## config.mk

```make
export PLATFORM = asap7
export DESIGN_NAME = ddr4_sref_sequencer
export DESIGN_NICKNAME = d
export VERILOG_FILES = /design/src/rtl/ddr4_sref_sequencer.sv
export SDC_FILE = /design/constraint.sdc
export NUM_CORES = 1
export LEC_CHECK = 0
export BUFFER_PORTS_ARGS = -buffer_cell BUFx3_ASAP7_75t_R
export CAP_MARGIN = 0
export CORE_ASPECT_RATIO = 1.5
export CORE_MARGIN = 1
export CORE_UTILIZATION = 55
export CORNER = TC
export CTS_BUF_LIST = BUFx8_ASAP7_75t_R
export DETAILED_ROUTE_END_ITERATION = 10
export HOLD_SLACK_MARGIN = 15.0
export PLACE_DENSITY = 0.81
export SYNTH_ARGS = -nofsm -noshare
export SYNTH_HDL_FRONTEND = slang
export SYNTH_SLANG_ARGS = --single-unit
```

## constraint.sdc

```tcl
# times in ps, capacitances in fF
create_clock -name CLK_IN_125M -period 370 [get_ports CLK_IN_125M]
set_clock_uncertainty 20 [all_clocks]
set_input_delay 55.5 -clock CLK_IN_125M [delete_from_list [all_inputs] [get_ports CLK_IN_125M]]
set_output_delay 55.5 -clock CLK_IN_125M [all_outputs]
set_load 0.5 [all_outputs]
```

## src/rtl/ddr4_sref_sequencer.sv

```systemverilog
// Static-side self-refresh sequencer: parks the DDR4 channels in self-refresh
// around partial reconfiguration, then restores them via init-skip / XSDB restore.
module ddr4_sref_sequencer #(
  parameter int NUM_CH         = 3,
  parameter int TIMEOUT_CYCLES = 1048576,
  parameter int RESTORE_PULSE  = 16
) (
  input  logic              CLK_IN_125M,
  input  logic              AXI_RESET_N,
  input  logic [NUM_CH-1:0] ch_enable,
  input  logic              sref_enter,
  input  logic              pr_done,
  input  logic              abort,
  output logic [NUM_CH-1:0] app_sref_req,
  input  logic [NUM_CH-1:0] app_sref_ack,
  input  logic [NUM_CH-1:0] init_calib_complete,
  output logic [NUM_CH-1:0] app_mem_init_skip,
  output logic [NUM_CH-1:0] app_xsdb_select,
  output logic [NUM_CH-1:0] app_restore_complete,
  output logic              in_sref,
  output logic              busy,
  output logic              error,
  output logic              restore_done
);
  localparam int TW = $clog2(TIMEOUT_CYCLES) + 1;
  localparam int PW = $clog2(RESTORE_PULSE + 1);

  typedef enum logic [2:0] {
    S_IDLE, S_ENTER, S_IN_SREF, S_WAIT_CALIB, S_RESTORE, S_ERROR
  } state_e;

  state_e            state_q, state_d;
  logic [NUM_CH-1:0] mask_q, mask_d;
  logic [TW-1:0]     timer_q, timer_d;
  logic [PW-1:0]     pulse_q, pulse_d;
  logic [NUM_CH-1:0] req_q, req_d, skip_q, skip_d, xsdb_q, xsdb_d, rc_q, rc_d;
  logic              in_sref_q, in_sref_d, busy_q, busy_d;
  logic              error_q, error_d, done_q, done_d;
  logic              timed_out, acks_ok, calib_ok;

  assign timed_out = (timer_q == TW'(TIMEOUT_CYCLES - 1));
  assign acks_ok   = ((app_sref_ack & mask_q) == mask_q);
  assign calib_ok  = ((init_calib_complete & mask_q) == mask_q);

  always_comb begin
    state_d = state_q;
    mask_d  = mask_q;
    pulse_d = '0;
    done_d  = 1'b0;
    if (abort) begin
      state_d = S_IDLE;
      mask_d  = '0;
    end else begin
      unique case (state_q)
        S_IDLE: if (sref_enter) begin
          mask_d  = ch_enable;
          state_d = (ch_enable == '0) ? S_IN_SREF : S_ENTER;
        end
        // completion is tested before the timeout so a last-cycle ack still wins
        S_ENTER: begin
          if (acks_ok)        state_d = S_IN_SREF;
          else if (timed_out) state_d = S_ERROR;
        end
        S_IN_SREF: if (pr_done) state_d = S_WAIT_CALIB;
        S_WAIT_CALIB: begin
          if (calib_ok)       state_d = S_RESTORE;
          else if (timed_out) state_d = S_ERROR;
        end
        S_RESTORE: begin
          if (pulse_q == PW'(RESTORE_PULSE - 1)) begin
            state_d = S_IDLE;
            done_d  = 1'b1;
          end else begin
            pulse_d = pulse_q + 1'b1;
          end
        end
        default: state_d = state_q;
      endcase
    end

    if (state_d != state_q || !(state_q == S_ENTER || state_q == S_WAIT_CALIB))
      timer_d = '0;
    else if (timer_q != '1)
      timer_d = timer_q + 1'b1;
    else
      timer_d = timer_q;

    // outputs follow the next state so they are registered yet on time
    req_d     = (state_d == S_ENTER || state_d == S_IN_SREF) ? mask_d : '0;
    skip_d    = (state_d == S_WAIT_CALIB || state_d == S_RESTORE) ? mask_d : '0;
    xsdb_d    = skip_d;
    rc_d      = (state_d == S_RESTORE) ? mask_d : '0;
    in_sref_d = (state_d == S_IN_SREF);
    busy_d    = (state_d != S_IDLE) && (state_d != S_ERROR);
    error_d   = (state_d == S_ERROR);
  end

  always_ff @(posedge CLK_IN_125M or negedge AXI_RESET_N) begin
    if (!AXI_RESET_N) begin
      state_q   <= S_IDLE;
      mask_q    <= '0;
      timer_q   <= '0;
      pulse_q   <= '0;
      req_q     <= '0;
      skip_q    <= '0;
      xsdb_q    <= '0;
      rc_q      <= '0;
      in_sref_q <= 1'b0;
      busy_q    <= 1'b0;
      error_q   <= 1'b0;
      done_q    <= 1'b0;
    end else begin
      state_q   <= state_d;
      mask_q    <= mask_d;
      timer_q   <= timer_d;
      pulse_q   <= pulse_d;
      req_q     <= req_d;
      skip_q    <= skip_d;
      xsdb_q    <= xsdb_d;
      rc_q      <= rc_d;
      in_sref_q <= in_sref_d;
      busy_q    <= busy_d;
      error_q   <= error_d;
      done_q    <= done_d;
    end
  end

  assign app_sref_req         = req_q;
  assign app_mem_init_skip    = skip_q;
  assign app_xsdb_select      = xsdb_q;
  assign app_restore_complete = rc_q;
  assign in_sref              = in_sref_q;
  assign busy                 = busy_q;
  assign error                = error_q;
  assign restore_done         = done_q;
endmodule
```

==> results of run 1 <==
[flip-flops by register name, summed over array words and instances (netlist names)]
register	count
error	1
app_sref_req	3
in_sref	1
state_q	3
pulse_q	5
mask_q	3
busy	1
app_xsdb_select	3
app_restore_complete	3
restore_done	1
timer_q	21
[final cells by class]
type                            count  area, sq um  area share
Clock buffer                        5        0.875      0.0208
Clock inverter                      3        0.204     0.00485
Inverter                           31         1.43      0.0339
Multi-Input combinational cell    131         14.9       0.354
Sequential cell                    45         17.1       0.405
Tap cell                           70         2.04      0.0485
Tie cell                           45         1.97      0.0467
Timing Repair Buffer               42         3.65      0.0865
[worst paths after layout]
check                               end  slack, ps  cells past startpoint         from
max reg2reg                  timer_q[5]         16                      7    mask_q[2]
max                          timer_q[5]         16                      7    mask_q[2]
max in group asynchronous     mask_q[2]        276                      2  AXI_RESET_N
min in group asynchronous    pulse_q[2]         20                      2  AXI_RESET_N
min reg2reg                restore_done         43                      1   pulse_q[4]
min                          state_q[1]         17                      3        abort
[layer usage]
metal,up-vias,track usage
M1,855,-
M2,1232,0.133
M3,74,0.181
M4,17,0.0208
M5,0,0.0235
M6,0,0
M7,-,0
[cells in the final DEF (no fill, tap or decap), types with 3 or more instances in the layout]
cell type / n
OA21x2: 4
AND4x2: 4
AND3x4: 9
AND4x1: 4
BUFx8: 5
OAI21x1: 9
OR2x2: 5
NOR2x1: 6
XNOR2x2: 3
AND3x1: 8
OR3x1: 6
DFFASRHQNx1: 45
OA211x2: 7
AND2x2: 19
TIEHIx1: 45
XOR2x2: 8
OR4x1: 14
BUFx3: 40
NAND2x1: 9
INVx1: 29
AO21x1: 5
[stage by stage]
step	instances	worst slack [ps]
floorplan	264	31.8
global route	372	6.35
CTS	372	16.1
finish	372	15.7
global placement	362	21.2
detailed placement	362	18.2
[tightest hold or removal path, cell delays in order]
cell and delay [ps]:
BUFx2 13, BUFx3 19, NOR2x1 11
[logic make-up after synthesis]
family / share of synthesized area
DFF: 0.492
AOI/OAI and AO/OA: 0.113
buffers and inverters: 0.0773
and+or+nand+nor: 0.265
xor gates and xnor gates: 0.0509
other: 0.00126
[cells in the mapped netlist, types with 2 or more instances]
master	count
OAI21x1	9
NOR2x1	6
OR3x1	6
INVx1	29
XOR2x2	8
OA21x2	4
OA222x2	2
AND4x2	4
BUFx6f	2
AND3x4	9
AND2x2	19
OA211x2	7
XNOR2x2	3
BUFx2	8
NAND2x1	9
OR4x1	14
DFFASRHQNx1	45
AND3x1	8
OR2x2	5
AND4x1	4
AO21x1	5
[what timing repair did]
action,CTS,global route
setup endpoints to repair,0,0
hold buffers,2,0
hold endpoints to repair,46,0
[where the power goes]
part           switching [mW]  internal (mW)  total (mW)  leakage (nW)
registers             0.00416         0.0947      0.0988          6.45
clock network          0.0485         0.0490      0.0975          1.40
logic                  0.0369         0.0341      0.0710          23.5
total                  0.0896          0.178       0.267          31.4
==> flow_summary.toml, run 1 <==
[power_and_ir_drop]
power.density_nw_per_um2 = 6350
cellLeakagePower_nw = 31.4
ir_worst_vdd_uv = 2530
p_total_mw = 0.267

[worst_setup_path]
worstPathRequired_ps = 381
critPathLaunchType = "flip-flop"
crit_chain = "OA222x2, OR4x1, OA211x2, AO21x2, INVx5, AND3x4, AND3x4"
critPathTopFamily = "compound AO/OA/AOI/OAI gates"
cp_slowest_cell = "DFFASRHQNx1"
crit_path_frequent_cell = "AND3x4"
critical_path_arrival_ps = 366
critPathBufInv = 1
worstSetupPathType = "reg -> reg"
path_max_fanout = 21
critical-path-max-stage-delay_ps = 66
cp-end-kind = "flip-flop"

[routing]
m2_length_um = 171
ant_nets = 0
routedWlPerCell_um = 1.48
drtIter0Drc = 40
top_layer_used = "M5"
drc = 0
m3_length_um = 319
drt_wl_total_um = 549
vias_per_cell = 5.85
vias = 2178
drt_first_pass_iters = 3
m4_length_um = 40

[placement]
portBuffers = 29
post_dp_cell_area_sq_um = 40.9
dpl.hpwl_um = 430
finalWeightedCongestion = 0.520

[timing]
fin_tns_setup_ps = 0
tightest_slew_ps = 136
slew-limit-headroom = 0.575
drv_slew = 0
finalHoldViolCount = 0
setup_viol = 0
grt_setup_unrepaired = "no"
finalCritPeriodShare = 0.957
hold_ws_ps = 17.2
fmax_mhz = 2820
min_period_ps = 354

[finish]
num-fill-cells = 322
antenna_cells = 0
area_delta_synth_final_pct = 21.4
fin_area_sq_um = 42.1
drive_above_1_share = 0.384
nets = 315
utilization = 0.694

[clock_tree]
worstSkewPairLatency_ps = 48
h-tree-depth = 2
cts_setup_buffers = 0
clockBufferDepth = 2
clk_pin_slew_ps = 17
cts_resized = 0
cts_tree = "done"
cts_root_buf = "BUFx8"
cts.sinks = 45
tritoncts.num_buffers = 5

[grt]
grt_start_max_net_pins = 46
first_global_vias = 2221
grt_usage = 0.0748
grt_pass1_wl_um = 942
grt-ovfl-total = 0

[synthesis]
async_flop_share = 1.00
synth.avg_cell_area_sq_um = 0.158
syn_area_sq_um = 34.7
seq_area_frac_synth = 0.492
synth_top_area_share = 0.492
netlist_top_cells_area = "DFFASRHQNx1, AND3x4, AND2x2"
ys_types = 35
ys.flop_type = "DFFASRHQNx1"
ys_ff_latch = 45
yosysWarnings = 1
syn_inst = 220
yosys.area.top_type = "DFFASRHQNx1"

[die]
die_area_sq_um = 99.5
coreArea_sq_um = 60.7
io_pins = 30
die_y_um = 11.7
chipWidth_um = 8.48
initial_core_util = 0.571
row_count = 35

[run_status]
status = "finished, final reports clean"

[flow_run]
maxCapViolations = 0

[min_path]
hp-class = "in -> reg"
(Power assumes the default switching activity.)
==> inputs of run 2 (changes only) <==
- ABC_AREA: not set -> 1
- CORE_UTILIZATION: 55 -> 35
- PLACE_DENSITY: 0.81 -> 0.58
==> flow_summary.toml, run 2 <==
[die]
die_area_sq_um = 156
chipWidth_um = 10.5
die_y_um = 14.8
initial_core_util = 0.356
row_count = 47
io_pins = 30
coreArea_sq_um = 108

[flow_run]
maxCapViolations = 0

[timing]
finalCritPeriodShare = 0.891
finalHoldViolCount = 0
grt_setup_unrepaired = "no"
tightest_slew_ps = 144
fin_tns_setup_ps = 0
slew-limit-headroom = 0.550
fmax_mhz = 3030
min_period_ps = 330
setup_viol = 0
drv_slew = 0

[power_and_ir_drop]
power.density_nw_per_um2 = 6720
ir_worst_vdd_uv = 2250
cellLeakagePower_nw = 31.5

[routing]
drc = 0
m2_length_um = 202
drtIter0Drc = 28
vias_per_cell = 5.21
routedWlPerCell_um = 1.36
m3_length_um = 343
drt_wl_total_um = 598
drt_first_pass_iters = 2
ant_nets = 0
top_layer_used = "M5"
vias = 2292
m4_length_um = 26

[finish]
drive_above_1_share = 0.257
reg_top3 = "timer_q x21, pulse_q x5"
utilization = 0.438
area_delta_synth_final_pct = 22.9
top_register = "timer_q"
nets = 359
antenna_cells = 0
num-fill-cells = 577
fin_area_sq_um = 47.1
largest_reg_flops = 21
most-common-layout-cells = "DFFASRHQNx1, TIEHIx1, INVx1, NOR2x1, BUFx3"

[worst_setup_path]
worstPathRequired_ps = 382
critPathLaunchType = "flip-flop"
timing.rr.end = "timer_q[14]"
critical_path_arrival_ps = 342
r2r_setup_slack_ps = 40
cp-end-kind = "flip-flop"
rr_startpoint = "timer_q[1]"
reg2regPathDepth = 9
worstSetupPathType = "reg -> reg"
path_max_fanout = 7

[synthesis]
netlist_top_cells_area = "DFFASRHQNx1, NOR2x1, AOI21x1"
synthTopCellsByCount = "DFFASRHQNx1, INVx1, NOR2x1"
yosys.area.top_type = "DFFASRHQNx1"
yosysWarnings = 1
syn_inst = 259
async_flop_share = 1.00
ys_ff_latch = 45
synth_top_area_share = 0.445
synth.avg_cell_area_sq_um = 0.148
ys.flop_type = "DFFASRHQNx1"
ys_types = 29
syn_area_sq_um = 38.3
synth.most_common_cell = "DFFASRHQNx1"
seq_area_frac_synth = 0.445

[clock_tree]
cts_resized = 0
cts_tree = "done"
clk_pin_slew_ps = 18
tritoncts.num_buffers = 5
h-tree-depth = 2
cts_root_buf = "BUFx8"
clockBufferDepth = 2
worstSkewPairLatency_ps = 49
cts_setup_buffers = 0
cts.sinks = 45

[grt]
grt_usage = 0.0531
grt-ovfl-total = 0
grt_pass1_wl_mm = 1.05
grt_start_max_net_pins = 46
first_global_vias = 2367

[min_path]
hp-class = "in -> async"

[placement]
finalWeightedCongestion = 0.551
portBuffers = 29
post_dp_cell_area_sq_um = 45.5
dpl.hpwl_um = 481

[run_status]
status = "finished, final reports clean"
[run 2: changes by cell type after synthesis, sizes merged, moves of 7 or more]
| cell | previous run | this run |
|---|---|---|
| INV | 31 | 44 |
| AND2 | 19 | 7 |
| AND4 | 8 | 0 |
| OA211 | 7 | 0 |
| NAND3 | 0 | 10 |
| AND3 | 17 | 9 |
| AOI21 | 1 | 27 |
| NAND2 | 9 | 23 |
| OR4 | 14 | 2 |
| NOR2 | 7 | 45 |
[run 2: area by class of cell]
type,instances,area [sq um],area share
clock buffer,5,0.875,0.0186
clock inverter,3,0.321,0.00681
inverter,44,1.98,0.0421
multi-input combinational,161,18.3,0.388
sequential,45,17.1,0.362
tap,94,2.74,0.0582
tie,45,1.97,0.0418
timing repair buffer,43,3.86,0.0820
[run 2: metal layers]
metal  vias to the layer above  track usage
M2                        1274       0.0958
M1                         927            -
M4                          23       0.0158
M3                          68        0.123
M7                           -            0
M5                           0       0.0208
M6                           0            0
[run 2: critical path: stages (launching register included)]
cell and delay, ps:
DFFASRHQNx1 64, NOR2x1 31, NAND2x1 27, NOR2x1 20, BUFx3 25, NAND3x1 25, OAI21x1 36, NOR2x1 19
XOR2x2 33, NOR2x2 9
[run 2: metrics by stage]
| stage | total power, mW | worst slack, ps | hold slack (ps) | instances |
|---|---|---|---|---|
| final | 0.317 | 40.3 | 19.9 | 440 |
| after global routing | 0.330 | 24.5 | 23.7 | 440 |
| after CTS | 0.321 | 39.6 | 22.8 | 440 |
| after detailed placement | 0.213 | 38.9 | 50.7 | 427 |
| after global placement | 0.212 | 43.6 | 50.1 | 427 |
| after floorplan | 0.189 | 31.8 | 14.3 | 303 |
[run 2: repair_timing]
action,4_1_cts,5_1_grt
hold endpoints to repair,50,0
hold buffers,5,0
endpoints found under the setup margin,0,0
[run 2: worst max-delay path by stage]
stage                     startpoint                  to  slack (ps)
after floorplan           timer_q[1]         timer_q[20]          32
after global routing      timer_q[0]         timer_q[14]          25
after CTS                 timer_q[1]         timer_q[14]          40
final                     timer_q[1]         timer_q[14]          40
after detailed placement  timer_q[1]         timer_q[19]          39
after global placement    state_q[0]  app_xsdb_select[2]          44
[run 2: cell families after synthesis]
group / after synthesis / share of synthesized area
xor gates and xnor gates: 16 / 0.0670
buffers and inverters: 52 / 0.0765
DFF: 45 / 0.445
other: 1 / 0.00114
and+or+nand+nor: 102 / 0.277
AOI/OAI and AO/OA: 43 / 0.133
[run 2: where the power goes]
group	switching [mW]	internal [mW]
registers	0.00617	0.0976
logic	0.0665	0.0395
clock network	0.0551	0.0516
==> inputs of run 3 (changes only) <==
- BUFFER_PORTS_ARGS: -buffer_cell BUFx3_ASAP7_75t_R -> -buffer_cell BUFx2_ASAP7_75t_R
- SETUP_SLACK_MARGIN: not set -> 15.0
==> flow_summary.toml, run 3 (synthesis gave the netlist of run 2 again) <==
[finish]
num-fill-cells = 585
antenna_cells = 0
most-common-layout-cells = "DFFASRHQNx1, TIEHIx1, INVx1, NOR2x1, BUFx2"
top_register = "timer_q"
fin_area_sq_um = 46.3
nets = 356
area_delta_synth_final_pct = 20.9
final_cells = 437
reg_top3 = "timer_q x21, pulse_q x5"
largest_reg_flops = 21
drive_above_1_share = 0.251

[timing]
min_period_ps = 331
tightest_slew_ps = 206
setup_viol = 0
finalHoldViolCount = 0
slew-limit-headroom = 0.357
fmax_mhz = 3020
finalCritPeriodShare = 0.896
drv_slew = 0
grt_setup_unrepaired = "no"
fin_tns_setup_ps = 0

[die]
io_pins = 30
initial_core_util = 0.356
die_area_sq_um = 156
row_count = 47
coreArea_sq_um = 108
die_y_um = 14.8
chipWidth_um = 10.5

[power_and_ir_drop]
ir_worst_vdd_uv = 2730
cellLeakagePower_nw = 29.7
power.density_nw_per_um2 = 6570

[clock_tree]
cts_setup_buffers = 0
clk_pin_slew_ps = 18
cts.sinks = 45
cts_resized = 0
worstSkewPairLatency_ps = 49
cts_tree = "done"
cts_root_buf = "BUFx8"
tritoncts.num_buffers = 5
clockBufferDepth = 2
h-tree-depth = 2

[placement]
dp.cells = 427
portBuffers = 29
dpl.hpwl_um = 483
post_dp_cell_area_sq_um = 45.1
finalWeightedCongestion = 0.539

[worst_setup_path]
r2r_setup_slack_ps = 39
critical_path_arrival_ps = 343
cp-end-kind = "flip-flop"
rr_startpoint = "timer_q[1]"
worstSetupPathType = "reg -> reg"
timing.rr.end = "timer_q[14]"
crit_path_end = "timer_q[14]"
critPathLaunchType = "flip-flop"
reg2regPathDepth = 9
startpoint = "timer_q[1]"
path_max_fanout = 7
worstPathRequired_ps = 381

[routing]
drt_first_pass_iters = 2
routedWlPerCell_um = 1.37
vias = 2248
ant_nets = 0
drc = 0
drt_wl_total_um = 600
vias_per_cell = 5.14
drtIter0Drc = 34

[grt]
grt_usage = 0.0509
first_global_vias = 2249
grt-ovfl-total = 0
grt_start_max_net_pins = 46
grt_pass1_wl_mm = 1.01

[run_status]
status = "finished, final reports clean"

[min_path]
holdPathStages = 3
hp-class = "in -> reg"

[flow_run]
maxCapViolations = 0
run 3: cell count changes in the layout (fill, tap and decap cells not counted):
cell   change
INVx6      -2
INVx2      +1
BUFx3     -29
INVx3      +2
BUFx2     +26
INVx4      -1
run 3: layout make-up:
cell class / count / area [sq um] / share of cell area
tap: 94 / 2.74 / 0.0592
inverter: 44 / 1.98 / 0.0428
sequential: 45 / 17.1 / 0.368
tie: 45 / 1.97 / 0.0425
clock buffer: 5 / 0.875 / 0.0189
timing repair buffer: 40 / 3.22 / 0.0695
multi-input combinational: 161 / 18.3 / 0.395
clock inverter: 3 / 0.204 / 0.00441
run 3: stage by stage:
stage | total power [mW] | hold slack, ps | worst slack (ps) | util
after floorplan | 0.189 | 14.3 | 31.8 | -
after global placement | 0.209 | 50.1 | 43.9 | 0.419
after detailed placement | 0.210 | 50.7 | 36.9 | 0.419
after CTS | 0.308 | 17.0 | 38.0 | 0.431
after global routing | 0.318 | 17.6 | 26.9 | 0.431
final | 0.304 | 17.5 | 38.5 | 0.431
run 3: power by group:
group,internal (mW),total [mW],switching [mW],leakage [nW]
registers,0.0978,0.104,0.00603,6.43
logic,0.0364,0.103,0.0662,21.9
clock network,0.0490,0.0979,0.0489,1.40
run 3: critical path, cell delays in order (launching register included):
cell and delay (ps):
DFFASRHQNx1 65, NOR2x1 31, NAND2x1 27, NOR2x1 21, BUFx3 25, NAND3x1 25, OAI21x1 36, NOR2x1 19
XOR2x2 33, NOR2x2 10
run 3: per-layer routing:
layer	up-vias	wire length (um)	global-route usage
M1	921	-	-
M2	1250	212	0.0925
M5	0	27	0.0197
M7	-	0	0
M3	55	335	0.117
M6	0	0	0
M4	22	25	0.0161
run 3: what timing repair did:
item / CTS / global route
setup endpoints to repair: 0 / 0
hold buffers: 2 / 0
hold endpoints to repair: 2 / 0
run 3: worst min-delay path by stage:
stage                             from                      end
after floorplan            AXI_RESET_N  app_restore_complete[0]
after global placement      pulse_q[1]               pulse_q[1]
after detailed placement    pulse_q[1]               pulse_q[1]
after CTS                 ch_enable[1]                mask_q[1]
after global routing      ch_enable[1]                mask_q[1]
final                     ch_enable[1]                mask_q[1]
